## src/rtl/rename_commit_ctrl_pkg.sv

```systemverilog
// Shared constants, commit FSM encoding and occupancy arithmetic for the
// rename commit controller.
package rename_commit_ctrl_pkg;

  localparam int RRF_SEL = 6;
  localparam int REG_SEL = 5;
  localparam int CNT_W   = 32;
  localparam int OCC_W   = RRF_SEL + 1;

  typedef enum logic [1:0] {
    CMT_RUN   = 2'd0,
    CMT_DRAIN = 2'd1,
    CMT_DONE  = 2'd2
  } cmt_state_e;

  // In-flight count after this cycle's allocations and retirements.
  function automatic logic [OCC_W-1:0] occ_next(input logic [OCC_W-1:0] occ,
                                                input logic [1:0]       acc,
                                                input logic [1:0]       ret);
    return occ + {{(OCC_W-2){1'b0}}, acc} - {{(OCC_W-2){1'b0}}, ret};
  endfunction

endpackage

```

## src/rtl/rename_commit_pick.sv

```systemverilog
// Selects how many ROB head entries retire this cycle and which one owns the
// single ARF/RRF commit write port.
module rename_commit_pick
  import rename_commit_ctrl_pkg::*;
(
  input  logic               v0_i,
  input  logic               v1_i,
  input  logic [1:0]         fin_i,
  input  logic [1:0]         dst_en_i,
  input  logic [REG_SEL-1:0] dstnum0_i,
  input  logic [REG_SEL-1:0] dstnum1_i,
  input  logic [RRF_SEL-1:0] comptr_i,
  output logic [1:0]         n_o,
  output logic               we_o,
  output logic [REG_SEL-1:0] dstnum_o,
  output logic [RRF_SEL-1:0] tag_o
);

  logic c0_s;
  logic c1_s;

  // Retire in order; a second retire is blocked when both entries need the write port.
  always_comb begin
    c0_s     = v0_i & fin_i[0];
    c1_s     = c0_s & v1_i & fin_i[1] & ~(dst_en_i[0] & dst_en_i[1]);
    n_o      = {1'b0, c0_s} + {1'b0, c1_s};
    we_o     = (c0_s & dst_en_i[0]) | (c1_s & dst_en_i[1]);
    dstnum_o = {REG_SEL{1'b0}};
    tag_o    = {RRF_SEL{1'b0}};
    if (c0_s & dst_en_i[0]) begin
      dstnum_o = dstnum0_i;
      tag_o    = comptr_i;
    end else if (c1_s & dst_en_i[1]) begin
      dstnum_o = dstnum1_i;
      tag_o    = comptr_i + {{(RRF_SEL-1){1'b0}}, 1'b1};
    end else begin
      dstnum_o = {REG_SEL{1'b0}};
      tag_o    = {RRF_SEL{1'b0}};
    end
  end

endmodule

```

## src/rtl/rename_commit_ctrl.sv

```systemverilog
// Commit-side controller: retires up to two ROB head entries per cycle, tracks
// RRF occupancy and the commit pointer, and drains the pipeline on request.
module rename_commit_ctrl
  import rename_commit_ctrl_pkg::*;
(
  input  logic               clk_i,
  input  logic               reset_i,
  input  logic [1:0]         dp_alloc_num_i,
  input  logic               rrf_allocatable_i,
  input  logic [1:0]         rob_fin_i,
  input  logic [1:0]         rob_dst_en_i,
  input  logic [REG_SEL-1:0] rob_dstnum0_i,
  input  logic [REG_SEL-1:0] rob_dstnum1_i,
  input  logic               drain_req_i,
  output logic [RRF_SEL-1:0] comptr_o,
  output logic [1:0]         com_inst_num_o,
  output logic               completed_we_o,
  output logic [REG_SEL-1:0] completed_dstnum_o,
  output logic [RRF_SEL-1:0] completed_dst_rrftag_o,
  output logic               stall_dp_o,
  output logic [OCC_W-1:0]   occupancy_o,
  output logic               drain_done_o,
  output logic [CNT_W-1:0]   commit_cnt_o
);

  cmt_state_e         state_q, state_d;
  logic [RRF_SEL-1:0] comptr_q, comptr_d;
  logic [OCC_W-1:0]   occupancy_q, occupancy_d;
  logic [CNT_W-1:0]   commit_cnt_q, commit_cnt_d;
  logic [1:0]         com_inst_num_q;
  logic               completed_we_q;
  logic [REG_SEL-1:0] completed_dstnum_q;
  logic [RRF_SEL-1:0] completed_tag_q;

  logic               v0_s, v1_s, stall_s;
  logic [1:0]         acc_s, pick_n_s;
  logic               pick_we_s;
  logic [REG_SEL-1:0] pick_dstnum_s;
  logic [RRF_SEL-1:0] pick_tag_s;

  rename_commit_pick u_pick (
    .v0_i      (v0_s),
    .v1_i      (v1_s),
    .fin_i     (rob_fin_i),
    .dst_en_i  (rob_dst_en_i),
    .dstnum0_i (rob_dstnum0_i),
    .dstnum1_i (rob_dstnum1_i),
    .comptr_i  (comptr_q),
    .n_o       (pick_n_s),
    .we_o      (pick_we_s),
    .dstnum_o  (pick_dstnum_s),
    .tag_o     (pick_tag_s)
  );

  // Head validity, dispatch acceptance, counter updates and drain FSM next state.
  always_comb begin
    v0_s         = (occupancy_q != {OCC_W{1'b0}});
    v1_s         = (occupancy_q >= {{(OCC_W-2){1'b0}}, 2'd2});
    stall_s      = ~reset_i | (state_q != CMT_RUN) | ~rrf_allocatable_i;
    acc_s        = stall_s ? 2'd0 : dp_alloc_num_i;
    occupancy_d  = occ_next(occupancy_q, acc_s, pick_n_s);
    comptr_d     = comptr_q + {{(RRF_SEL-2){1'b0}}, pick_n_s};
    commit_cnt_d = commit_cnt_q + {{(CNT_W-2){1'b0}}, pick_n_s};
    state_d      = state_q;
    case (state_q)
      CMT_RUN: begin
        if (drain_req_i) state_d = CMT_DRAIN;
        else             state_d = CMT_RUN;
      end
      CMT_DRAIN: begin
        if (!drain_req_i)                          state_d = CMT_RUN;
        else if (occupancy_d == {OCC_W{1'b0}})     state_d = CMT_DONE;
        else                                       state_d = CMT_DRAIN;
      end
      CMT_DONE: begin
        if (!drain_req_i) state_d = CMT_RUN;
        else              state_d = CMT_DONE;
      end
      default: state_d = CMT_RUN;
    endcase
  end

  // State and registered commit-port outputs.
  always_ff @(posedge clk_i or negedge reset_i) begin
    if (!reset_i) begin
      state_q            <= CMT_RUN;
      comptr_q           <= {RRF_SEL{1'b0}};
      occupancy_q        <= {OCC_W{1'b0}};
      commit_cnt_q       <= {CNT_W{1'b0}};
      com_inst_num_q     <= 2'd0;
      completed_we_q     <= 1'b0;
      completed_dstnum_q <= {REG_SEL{1'b0}};
      completed_tag_q    <= {RRF_SEL{1'b0}};
    end else begin
      state_q            <= state_d;
      comptr_q           <= comptr_d;
      occupancy_q        <= occupancy_d;
      commit_cnt_q       <= commit_cnt_d;
      com_inst_num_q     <= pick_n_s;
      completed_we_q     <= pick_we_s;
      completed_dstnum_q <= pick_dstnum_s;
      completed_tag_q    <= pick_tag_s;
    end
  end

  assign comptr_o               = comptr_q;
  assign com_inst_num_o         = com_inst_num_q;
  assign completed_we_o         = completed_we_q;
  assign completed_dstnum_o     = completed_dstnum_q;
  assign completed_dst_rrftag_o = completed_tag_q;
  assign stall_dp_o             = stall_s;
  assign occupancy_o            = occupancy_q;
  assign drain_done_o           = (state_q == CMT_DONE);
  assign commit_cnt_o           = commit_cnt_q;

endmodule

```

## config.mk

```make
export PLATFORM = asap7
export DESIGN_NAME = rename_commit_ctrl
export DESIGN_NICKNAME = d
export VERILOG_FILES = /design/src/rtl/rename_commit_ctrl_pkg.sv /design/src/rtl/rename_commit_pick.sv /design/src/rtl/rename_commit_ctrl.sv
export SDC_FILE = /design/constraint.sdc
export NUM_CORES = 1
export LEC_CHECK = 0
export ABC_AREA = 1
export BUFFER_PORTS_ARGS = -buffer_cell BUFx2_ASAP7_75t_R
export CELL_PAD_IN_SITES_DETAIL_PLACEMENT = 2
export CELL_PAD_IN_SITES_GLOBAL_PLACEMENT = 2
export CORE_ASPECT_RATIO = 0.9
export CORE_MARGIN = 2.5
export CORE_UTILIZATION = 40
export CORNER = TC
export DETAILED_ROUTE_END_ITERATION = 6
export PLACE_DENSITY_LB_ADDON = 0.1
export SETUP_SLACK_MARGIN = 5.0
export SLEW_MARGIN = 20
export SYNTH_ARGS = -nofsm -noshare
export SYNTH_HDL_FRONTEND = slang
export SYNTH_SLANG_ARGS = --single-unit
```

## constraint.sdc

```tcl
# times in ps, capacitances in fF
create_clock -name clk_i -period 1431 [get_ports clk_i]
set_input_delay 143.1 -clock clk_i [delete_from_list [all_inputs] [get_ports clk_i]]
set_output_delay 143.1 -clock clk_i [all_outputs]
set_load 2 [all_outputs]
```

Word level (Yosys, flattened, before mapping). Cells that the tools add are included.

Input port bits: 20. Register bits: 61.

Add/sub/neg operators: 6. Order comparisons: 1. Reduce and logical (&&, ||, !) cells: 4. Muxes and demuxes: 10. Eq/ne operators: 2. Bitwise operators: 13.

Operators with widths (count): 32-bit by 2-bit adder with 32-bit output (1); 6-bit two-way mux (2); 5-bit two-way mux (2); 2-bit two-way mux (4); 7-bit by 2-bit adder with 7-bit output (1); 1-bit bitwise AND (7); 7-bit by 2-bit >= comparator with 1-bit output (second input constant) (1); 7-bit logical NOT (1); 7-bit nonzero test (1); 7-bit by 2-bit subtractor with 7-bit output (1); 6-bit by 1-bit adder with 6-bit output (second input constant) (1); 6-bit by 2-bit adder with 6-bit output (1); 2-bit case mux with 3 select lines (1); 1-bit inverter (3); 1-bit OR (3); 1-bit by 1-bit adder with 2-bit output (1); 2-bit by 1-bit equality test with 1-bit output (second input constant) (1); 2-bit equality test (second input constant) (1); 2-bit logical NOT (1); 2-bit nonzero test (1); 1-bit two-way mux (1).

Longest topological paths before layout. Gate-level depths: netlist of run 1.

Word-level depth: 11. Gate-level depth with buffers: 19.

Modules after synthesis. From an unflattened synthesis of run 1, not the netlist that was laid out.

Cells, all modules: 329. Area total of the unflattened synthesis: 49.062 µm².

Modules (own cells, without submodules): rename_commit_ctrl (cells an instance 277, instances 1, seq. area each 23.124 µm², area an instance 43.740 µm²); rename_commit_pick (cells an instance 52, instances 1, seq. area each 0.000 µm², area an instance 5.322 µm²).

Worst setup path after synthesis of run 1. Ideal clock, no wire load.

Kind: input to register. From: in rob_dst_en_i[0]. To: reg state_q[1]. Data arrival time: 573.3 ps. Data required time: 1405.2 ps. Cell stages on the path: 19. Path buffers: 0. Path slack: 831.9 ps. Path through: INVx1 OAI21x1 INVx1 OAI21x1 NOR2x1 INVx1 FAx1 INVx1 FAx1 NOR2x1 AO21x1 NAND2x1 AND3x1 OAI21x1 NOR2x2 OAI21x1 INVx2 OAI21x1 AOI21x1.

Cells in the longest elaborated chain, start to end: 9.

RTL lines: start: declaration (line rename_commit_ctrl.sv:11) `input logic [1:0] rob_dst_en_i,`; 1-bit bitwise AND (line rename_commit_pick.sv:25) `c1_s = c0_s & v1_i & fin_i[1] & ~(dst_en_i[0] & dst_en_i[1]);`; 1-bit inverter (line rename_commit_pick.sv:25); 1-bit bitwise AND (line rename_commit_pick.sv:25); 1-bit by 1-bit adder with 2-bit output (line rename_commit_pick.sv:26) `n_o = {1'b0, c0_s} + {1'b0, c1_s};`; named net pick_n_s[1] (line rename_commit_ctrl.sv:36) `logic [1:0] acc_s, pick_n_s;`; 7-bit by 2-bit subtractor with 7-bit output (line rename_commit_ctrl_pkg.sv:20) `return occ + {{(OCC_W-2){1'b0}}, acc} - {{(OCC_W-2){1'b0}}, ret};`; 7-bit logical NOT (line rename_commit_ctrl.sv:72) `else if (occupancy_d == {OCC_W{1'b0}}) state_d = CMT_DONE;`; 2-bit two-way mux (line rename_commit_ctrl.sv:72); 2-bit two-way mux (line rename_commit_ctrl.sv:71) `if (!drain_req_i) state_d = CMT_RUN;`; 2-bit case mux with 3 select lines (line rename_commit_ctrl.sv:65) `case (state_q)`; named net state_d[1] (line rename_commit_ctrl.sv:26) `cmt_state_e state_q, state_d;`; end signal: assignment (line rename_commit_ctrl.sv:95) `state_q <= state_d;`; end: declaration (line rename_commit_ctrl.sv:26).

The timed path passes the listed nets, and every way through them passes these cells.

Worst setup path in the final report of run 1.
From: reg occupancy_q[4] (netlist: occupancy_o[4]). To: reg state_q[1].

Cells in the longest elaborated chain, start to end: 11. Elaborated cells on any way between the ends: 13. Classes of those cells: add/sub (3); order compare (1); mux (3); bitwise (4); reduce/logical (2).

RTL lines: start: declaration (line rename_commit_ctrl.sv:28) `logic [OCC_W-1:0] occupancy_q, occupancy_d;`; start signal: assignment (line rename_commit_ctrl.sv:88) `occupancy_q <= {OCC_W{1'b0}};`; start signal: assignment (line rename_commit_ctrl.sv:97) `occupancy_q <= occupancy_d;`; parallel branches: the longest is 5 deep, another holds 7-bit by 2-bit >= comparator with 1-bit output; 1-bit by 1-bit adder with 2-bit output * (line rename_commit_pick.sv:26); named net pick_n_s[1] (line rename_commit_ctrl.sv:36); 7-bit by 2-bit subtractor with 7-bit output * (line rename_commit_ctrl_pkg.sv:20); 7-bit logical NOT * (line rename_commit_ctrl.sv:72); 2-bit two-way mux * (line rename_commit_ctrl.sv:72); 2-bit two-way mux * (line rename_commit_ctrl.sv:71); 2-bit case mux with 3 select lines * (line rename_commit_ctrl.sv:65); named net state_d[1] (line rename_commit_ctrl.sv:26).

Mark *: on every way through the listed nets, which the timed path passes.

==> results of run 1 <==
logic make-up (layout without fill, tap and decap cells):
| family | after synthesis | after routing |
|---|---|---|
| adder cells (fa/ha/maj) | 3 | 3 |
| flip-flops | 61 | 61 |
| AND/OR/NAND/NOR | 118 | 118 |
| other | 1 | 61 |
| buffers and inverters | 100 | 194 |
| XOR/XNOR | 44 | 44 |
| AO/OA/AOI/OAI | 38 | 38 |
through the flow:
stage | util | worst slack, ps | cell area [sq um] | cells
2_1_floorplan | - | 832 | 54.5 | 425
3_3_place_gp | 0.494 | 789 | 62.0 | 581
3_5_place_dp | 0.494 | 774 | 62.0 | 581
4_1_cts | 0.509 | 822 | 63.9 | 597
5_1_grt | 0.509 | 794 | 63.9 | 597
6_report | 0.509 | 828 | 63.9 | 597
sequential cells by signal (all words and copies together), names as in the netlist:
| name | count |
|---|---|
| comptr_o | 6 |
| completed_dst_rrftag_o | 6 |
| state_q | 2 |
| com_inst_num_o | 2 |
| commit_cnt_o | 32 |
| completed_dstnum_o | 5 |
| completed_we_o | 1 |
| occupancy_o | 7 |
area by class of cell:
class | count | area (sq um)
Fill cell | 902 | 61.7
Sequential cell | 61 | 23.1
Timing Repair Buffer | 81 | 5.92
Tap cell | 78 | 2.27
Tie cell | 61 | 2.67
Clock inverter | 2 | 0.146
Clock buffer | 14 | 1.75
Inverter | 97 | 4.36
Multi-Input combinational cell | 203 | 23.7
cells in the mapped netlist (all sizes together):
cell type and n:
OR3 5, NOR3 4, XOR2 41, NAND2 23
AND2 9, TIEHI 1, OR2 1, OA21 4
AO21 4, AND4 5, OAI21 11, AO32 5
DFFASRHQN 61, INV 97, FA 3, AND3 15
XNOR2 3, BUF 3, NOR2 43, OR4 6
OR5 4, NAND3 2, AND5 1, AOI21 14
worst reg2reg max path, stage by stage, from the launching register on:
cell,delay [ps]
DFFASRHQNx1,88
AND2x4,34
NAND2x2,11
OAI21x1,39
NOR2x1,44
INVx1,37
FAx1,87
INVx1,26
FAx1,38
NOR2x1,21
AO21x1,30
NAND2x1,22
AND3x1,31
OAI21x1,15
NOR2x2,12
OAI21x1,16
INVx2,11
OAI21x1,11
AOI21x1,12
per-layer routing:
metal | up-vias | global-route usage
M6 | 0 | 0
M3 | 140 | 0.116
M2 | 1952 | 0.115
M4 | 77 | 0.0271
M7 | - | 0
M1 | 1337 | -
M5 | 0 | 0.0251
cell usage in the layout, fill, tap and decap left out, drive strengths merged, types with 5 or more instances in the layout:
master / instances
INV: 99
AND3: 15
OR4: 6
OR3: 5
AO32: 5
AND2: 9
AOI21: 14
AND4: 5
DFFASRHQN: 61
NAND2: 23
BUF: 95
OAI21: 11
XOR2: 41
NOR2: 43
TIEHI: 61
final timing paths:
kind,startpoint,endpoint,slack (ps),depth (start not counted)
setup reg to reg,occupancy_o[4]$_DFF_PN0_,state_q[1]$_DFF_PN0_,828,18
setup / recovery,occupancy_o[4]$_DFF_PN0_,state_q[1]$_DFF_PN0_,828,18
hold / removal,state_q[1]$_DFF_PN0_,state_q[1]$_DFF_PN0_,69,1
hold reg to reg,state_q[1]$_DFF_PN0_,state_q[1]$_DFF_PN0_,69,1
max in group asynchronous,reset_i,commit_cnt_o[9]$_DFF_PN0_,1236,2
min in group asynchronous,reset_i,completed_dstnum_o[1]$_DFF_PN0_,79,1
report_power, final:
part           switching, mW  leakage, nW  internal (mW)
clock network         0.0185         2.39         0.0229
logic                 0.0642         31.6         0.0511
registers             0.0145         10.3         0.0586
total                 0.0972         44.3          0.133
==> results.yml, run 1 <==
route:
  drtAntennaViolNets: 0
  postRouteWirelength_mm: 1.23
  dr.max_layer_used: "M5"
  wl_m2_um: 472
  wl_m3_um: 590
  vias_per_cell: 5.87
  drc_errors: 0
  dr.first_iter.drc_count: 72
  post_drt_wl_per_cell_um: 2.07
  wl_m4_um: 97
  routed-via-count: 3506
  drt_pass1_iterations: 2
worst_setup_path:
  cp_slowest_cell: "DFFASRHQNx1"
  cp_top_family: "simple AND/OR/NAND/NOR gates"
  path_class: "flop to flop"
  worstPathRequired_ps: 1475
  crit_path_max_fanout: 7
  path_cells: "AND2x4 > NAND2x2 > OAI21x1 > NOR2x1 > INVx1 > FAx1 > INVx1 > FAx1 > NOR2x1 > AO21x1 > NAND2x1 > AND3x1 > OAI21x1 > NOR2x2 > OAI21x1 > INVx2 > OAI21x1 > AOI21x1"
  max_stage_delay_ps: 88
  arrival_ps: 648
  start_kind: "flop"
  cpMostUsedCell: "OAI21x1"
  critPathCaptureType: "flop"
  cp.buffers_inverters: 3
layout:
  layout.nets: 537
  drive_gt1_frac: 0.324
  num_antenna_cells: 0
  syn2layout_area_growth_pct: 23.2
synthesis:
  synth.avg_cell_area_sq_um: 0.142
  ys_seq_elements: 61
  synthDistinctLibCells: 33
  syn-cell-area_sq_um: 51.9
  seq_area_frac_synth: 0.446
  synth_cells: 365
  synth-simple-area-share: 0.226
  synthAdderAreaFrac: 0.0118
  synth_comb_area_leader: "simple AND/OR/NAND/NOR gates"
  yosysTopAreaCell: "DFFASRHQNx1"
  synth_warnings: 1
  synth_compound_area_frac: 0.0821
  yosys.area.top_type_share: 0.446
  yosys-top-cells-area: "DFFASRHQNx1, XOR2x2, INVx1"
  synth-xor-area-share: 0.136
cts:
  ctsHtreeMaxLevel: 3
  clk_path_buf_depth: 2
  numCtsBuffers: 9
  cts_tree: "built"
  ctsResizeCount: 0
  numClockSinks: 61
  cts.clk_slew.worst_paths_ps: 21
  cts_setup_buffers: 0
  cts_hold_buf: 0
  cts_root_buf: "BUFx4"
  clk_latency_ps: 63
floorplan:
  rows: 39
  fp.dieH_um: 15.8
  core_sq_um: 126
  ios: 81
  dieArea_sq_um: 269
  die_w_um: 17.0
  initial_utilization: 0.413
power:
  leakagePower_nw: 44.3
  pwr_density_cell_nw_per_um2: 3600
  finalPower_mw: 0.230
  peakVddDrop_v: 0.000995
timing:
  hold_ws_ps: 68.8
  fin_skew_ps: 4.08
  finalSetupViolCount: 0
  hold_viol_final: 0
  period_needed_ps: 603
  fin_tns_setup_ps: 0
  grt_setup_unrepaired: "no"
  worstMarginPinSlew_ps: 152
  slew_headroom: 0.524
  period_share: 0.422
  fmax_ghz: 1.66
  drv_slew: 0
min_path:
  hold_path.class: "flop to flop"
global_routing:
  grt_overflow: 0
  grt_pass1_wl_mm: 1.94
  grt_start_max_net_pins: 51
  grt_pass1_vias: 3642
  grt_use_total: 0.0578
placed_design:
  hpwl_mm: 1.03
  io_buffer_count: 80
  place_congestion: 0.534
status:
  status: "complete, no violations"
flow_run:
  maxCapViolCount: 0
Note: power is estimated with default switching activity, not from simulation.
==> inputs of run 2 (changes only) <==
--- a/config.mk
+++ b/config.mk
@@ -11,7 +11,7 @@
 export CELL_PAD_IN_SITES_GLOBAL_PLACEMENT = 2
 export CORE_ASPECT_RATIO = 0.9
 export CORE_MARGIN = 2.5
-export CORE_UTILIZATION = 40
+export CORE_UTILIZATION = 37
 export CORNER = TC
 export DETAILED_ROUTE_END_ITERATION = 6
 export PLACE_DENSITY_LB_ADDON = 0.1
==> constraint.sdc (replaced) <==
# times in ps, capacitances in fF
create_clock -name clk_i -period 610 [get_ports clk_i]
set_input_delay 61 -clock clk_i [delete_from_list [all_inputs] [get_ports clk_i]]
set_output_delay 61 -clock clk_i [all_outputs]
set_load 2 [all_outputs]
==> results.yml, run 2 (synthesis results as in run 1) <==
status:
  status: "complete, no violations"
cts:
  numCtsBuffers: 9
  clk_latency_ps: 63
  ctsHtreeMaxLevel: 3
  cts_root_buf: "BUFx4"
  cts_hold_buf: 0
  clk_path_buf_depth: 2
  cts_tree: "built"
  cts.clk_slew.worst_paths_ps: 23
  numClockSinks: 61
layout:
  post-route-cell-area_sq_um: 64.7
  fillers: 935
  syn2layout_area_growth_pct: 24.8
  largest_reg_flops: 32
  final_cell_mix: "INVx1, BUFx2, DFFASRHQNx1, TIEHIx1, XOR2x2"
  final_common_cell: "INVx1"
  layout.nets: 546
  final_core_util: 0.483
  drive_gt1_frac: 0.336
  num_antenna_cells: 0
power:
  peakVddDrop_v: 0.00264
  pwr_density_cell_nw_per_um2: 8500
  leakagePower_nw: 45.1
timing:
  hold_ws_ps: 15.6
  period_share: 0.952
  fmax_ghz: 1.72
  period_needed_ps: 581
  hold_viol_final: 0
  slew_headroom: 0.345
  finalSetupViolCount: 0
  drv_slew: 0
  fin_skew_ps: 5.49
  worstMarginPinSlew_ps: 210
  worst_slack_ps: 29.5
worst_setup_path:
  cpMostUsedCell: "OAI21x1"
  start_kind: "flop"
  crit_path_max_fanout: 7
  path_cells: "AND2x4 > NAND2x2 > OAI21x1 > NOR2x2 > INVx1 > FAx1 > INVx1 > FAx1 > NOR2x1 > AO21x1 > NAND2x1 > AND3x1 > OAI21x1 > NOR2x2 > OAI21x1 > INVx2 > OAI21x1 > AOI21x1"
  arrival_ps: 624
  max_stage_delay_ps: 85
  cp_slowest_cell: "FAx1"
  cp_top_family: "simple AND/OR/NAND/NOR gates"
  worstPathRequired_ps: 654
  cp.buffers_inverters: 3
  critPathCaptureType: "flop"
  path_class: "flop to flop"
flow_run:
  maxCapViolCount: 0
floorplan:
  ios: 81
  rows: 40
  die_w_um: 17.5
  core_sq_um: 134
  fp.dieH_um: 16.2
  dieArea_sq_um: 284
  initial_utilization: 0.387
global_routing:
  grt_pass1_vias: 3582
  grt_pass1_wl_mm: 1.88
  grt_use_total: 0.0526
  grt_start_max_net_pins: 62
  grt_overflow: 0
placed_design:
  post-place-ws_ps: 8.05
  place_congestion: 0.525
  place_area_sq_um: 62.3
  io_buffer_count: 80
  hpwl_mm: 1.01
route:
  post_drt_wl_per_cell_um: 2.04
  drt_pass1_iterations: 4
  drtAntennaViolNets: 0
  vias_per_cell: 5.73
  routed-via-count: 3481
  dr.first_iter.drc_count: 40
  drc_errors: 0
  postRouteWirelength_mm: 1.24
min_path:
  hold_path.class: "primary input to flop"
[run 2: cell types whose count changed in the layout (fill, tap and decap cells not counted), sizes merged]
cell	delta
INV	-2
BUF	+10
[run 2: worst reg2reg max path, stage delays in order (launching register included)]
cell         delay [ps]
DFFASRHQNx1          76
AND2x4               29
NAND2x2              10
OAI21x1              42
NOR2x2               35
INVx1                31
FAx1                 85
INVx1                28
FAx1                 41
NOR2x1               22
AO21x1               31
NAND2x1              23
AND3x1               31
OAI21x1              15
NOR2x2               12
OAI21x1              17
INVx2                12
OAI21x1              11
AOI21x1              12
[run 2: metal layers]
| metal | vias up | track usage | wire length, um |
|---|---|---|---|
| M1 | 1353 | - | - |
| M2 | 1923 | 0.114 | 492 |
| M3 | 152 | 0.0965 | 561 |
| M4 | 53 | 0.0276 | 118 |
| M5 | 0 | 0.0204 | 67 |
| M6 | 0 | 0 | 0 |
| M7 | - | 0 | 0 |
[run 2: cell type report]
type | instances | area [sq um] | share of cell area
tap | 80 | 2.33 | 0.0360
timing repair buffer | 90 | 6.71 | 0.104
multi-input combinational | 203 | 23.7 | 0.367
sequential | 61 | 23.1 | 0.357
inverter | 97 | 4.36 | 0.0674
clock buffer | 15 | 1.79 | 0.0277
tie | 61 | 2.67 | 0.0412
[run 2: final timing paths]
check                                          startpoint                              end  slack [ps]  cells past startpoint
min in group asynchronous                         reset_i       commit_cnt_o[30]$_DFF_PN0_          44                      2
worst min register to register  commit_cnt_o[1]$_DFF_PN0_        commit_cnt_o[1]$_DFF_PN0_          69                      1
worst min-delay path                     rob_dstnum0_i[4]  completed_dstnum_o[4]$_DFF_PN0_          16                      2
worst max register to register   occupancy_o[6]$_DFF_PN0_             state_q[1]$_DFF_PN0_          29                     18
worst max-delay path             occupancy_o[6]$_DFF_PN0_             state_q[1]$_DFF_PN0_          29                     18
max in group asynchronous                         reset_i       commit_cnt_o[16]$_DFF_PN0_         505                      2
[run 2: timing repair]
action                     CTS  global route
resized for setup            0             1
setup buffers                0             7
setup endpoints to repair    0             2
[run 2: through the flow]
stage / power [mW] / cells / TNS [ps]
global placement: 0.447 / 585 / 0
detailed placement: 0.452 / 585 / 0
floorplan: 0.399 / 425 / 0
finish: 0.550 / 607 / 0
CTS: 0.547 / 600 / 0
global route: 0.578 / 607 / -1.06
[run 2: power breakdown]
group | switching, mW | total, mW | internal [mW]
Clock | 0.0416 | 0.0943 | 0.0527
Sequential | 0.0268 | 0.164 | 0.138
Combinational | 0.161 | 0.292 | 0.131
Total | 0.229 | 0.550 | 0.321
==> inputs of run 3 (changes only) <==
--- a/config.mk
+++ b/config.mk
@@ -7,7 +7,7 @@
 export LEC_CHECK = 0
 export ABC_AREA = 1
 export BUFFER_PORTS_ARGS = -buffer_cell BUFx2_ASAP7_75t_R
-export CELL_PAD_IN_SITES_DETAIL_PLACEMENT = 2
+export CELL_PAD_IN_SITES_DETAIL_PLACEMENT = 0
 export CELL_PAD_IN_SITES_GLOBAL_PLACEMENT = 2
 export CORE_ASPECT_RATIO = 0.9
 export CORE_MARGIN = 2.5
==> results.yml, run 3 (synthesis results as in run 1) <==
power:
  leakagePower_nw: 44.6
  peakVddDrop_v: 0.00275
  switching_share: 0.418
  seqPwrFrac: 0.310
  p_clk_frac: 0.179
  pwr_density_cell_nw_per_um2: 8390
  p_comb_frac: 0.511
  internal-power_mw: 0.314
  p_switching_mw: 0.225
worst_setup_path:
  worstRegToRegCells: 17
  worstPathRequired_ps: 653
  crit_path_max_fanout: 7
  critPathCaptureType: "flop"
  arrival_ps: 607
  r2r_end: "state_q[1]$_DFF_PN0_"
  start_kind: "flop"
  r2r-start: "occupancy_o[2]$_DFF_PN0_"
  regToRegSetupSlack_ps: 47
  path_class: "flop to flop"
timing:
  worstMarginPinSlew_ps: 193
  finalSetupViolCount: 0
  period_share: 0.923
  fin_skew_ps: 3.87
  drv_slew: 0
  slew_headroom: 0.398
  fmax_ghz: 1.78
  period_needed_ps: 563
  hold_viol_final: 0
  fin_tns_setup_ps: 0
  hold_ws_ps: 16.4
  grt_setup_unrepaired: "no"
layout:
  drive_gt1_frac: 0.328
  fillers: 757
  largest_reg_flops: 32
  multi_input_area_sq_um: 23.7
  layout.nets: 540
  num_antenna_cells: 0
  syn2layout_area_growth_pct: 23.8
  final_common_cell: "INVx1"
  final_cell_mix: "INVx1, BUFx2, DFFASRHQNx1, TIEHIx1, XOR2x2"
  seqCellArea_sq_um: 23.1
floorplan:
  fp.dieH_um: 16.2
  core_sq_um: 134
  ios: 81
  rows: 40
  initial_utilization: 0.387
  die_w_um: 17.5
  dieArea_sq_um: 284
global_routing:
  grt_start_max_net_pins: 62
  grt_use_total: 0.0484
  grt_overflow: 0
  grt_pass1_vias: 3230
  grt_pass1_wl_mm: 1.73
cts:
  ctsHtreeMaxLevel: 3
  clk_latency_ps: 62
  numCtsBuffers: 9
  cts_hold_buf: 0
  cts_root_buf: "BUFx4"
  cts.clk_slew.worst_paths_ps: 21
  clk_path_buf_depth: 2
  cts_tree: "built"
  numClockSinks: 61
min_path:
  hold_path.class: "primary input to flop"
  min_from: "rob_dstnum0_i[4]"
  hold_path_depth: 2
  min_to: "completed_dstnum_o[4]$_DFF_PN0_"
status:
  status: "complete, no violations"
placed_design:
  place_congestion: 0.525
  io_buffer_count: 80
  hpwl_um: 900
route:
  drt_pass1_iterations: 3
  drc_errors: 0
  post_drt_wl_per_cell_um: 1.83
  dr.first_iter.drc_count: 90
  wl_m2_um: 457
  vias_per_cell: 5.63
  postRouteWirelength_mm: 1.10
  wl_m3_um: 461
  wl_m4_um: 109
  routed-via-count: 3387
  drtAntennaViolNets: 0
flow_run:
  maxCapViolCount: 0
## run 3: layout make-up
type | count | area share
inverter | 97 | 0.0679
tap | 80 | 0.0363
multi-input combinational | 203 | 0.369
clock inverter | 2 | 0.00250
tie | 61 | 0.0415
timing repair buffer | 84 | 0.0963
clock buffer | 14 | 0.0268
sequential | 61 | 0.360
## run 3: per-stage QoR
| step | setup slack [ps] | power (mW) | cells | area [sq um] | utilization |
|---|---|---|---|---|---|
| 2_1_floorplan | 60.1 | 0.399 | 425 | 54.5 | - |
| 3_3_place_gp | 23.9 | 0.447 | 585 | 62.3 | 0.464 |
| 3_5_place_dp | 11.4 | 0.448 | 585 | 62.3 | 0.464 |
| 4_1_cts | 11.6 | 0.544 | 601 | 64.1 | 0.478 |
| 5_1_grt | 15.1 | 0.566 | 602 | 64.2 | 0.479 |
| 6_report | 46.7 | 0.539 | 602 | 64.2 | 0.479 |
## run 3: power by group through the flow
stage          Combinational [mW]  Sequential [mW]  Clock (mW)
6_report                    0.275            0.167      0.0965
5_1_grt                     0.293            0.169       0.103
4_1_cts                     0.279            0.167      0.0988
3_5_place_dp                0.278            0.170           0
3_3_place_gp                0.277            0.169           0
2_1_floorplan               0.235            0.164           0
## run 3: what timing repair did
item                       CTS  global route
setup endpoints to repair    0             2
gates resized for setup      0             0
setup buffers                0             1
## run 3: worst max-delay path, cell delays in order, from the launching register on
cell	delay, ps
DFFASRHQNx1	93
NAND3x1	20
OAI21x1	43
NOR2x1	42
INVx1	34
FAx1	70
INVx1	22
FAx1	35
NOR2x1	20
AO21x1	31
NAND2x1	23
AND3x1	31
OAI21x1	14
NOR2x2	12
OAI21x1	16
INVx2	11
OAI21x1	11
AOI21x1	12
## run 3: worst max-delay path by stage
stage | from | end | slack [ps]
after floorplan | occupancy_o[5]$_DFF_PN0_ | state_q[1]$_DFF_PN0_ | 60
after global placement | occupancy_o[2]$_DFF_PN0_ | state_q[1]$_DFF_PN0_ | 24
after detailed placement | occupancy_o[2]$_DFF_PN0_ | state_q[1]$_DFF_PN0_ | 11
after CTS | occupancy_o[2]$_DFF_PN0_ | state_q[1]$_DFF_PN0_ | 12
after global routing | occupancy_o[2]$_DFF_PN0_ | state_q[1]$_DFF_PN0_ | 15
final | occupancy_o[2]$_DFF_PN0_ | state_q[1]$_DFF_PN0_ | 47
## run 3: metal layers
layer | vias to the layer above | track usage | share of wire
M1 | 1343 | - | -
M2 | 1840 | 0.111 | 0.42
M3 | 148 | 0.0805 | 0.42
M4 | 56 | 0.0261 | 0.099
M5 | 0 | 0.0226 | 0.065
M6 | 0 | 0 | 0
M7 | - | 0 | 0
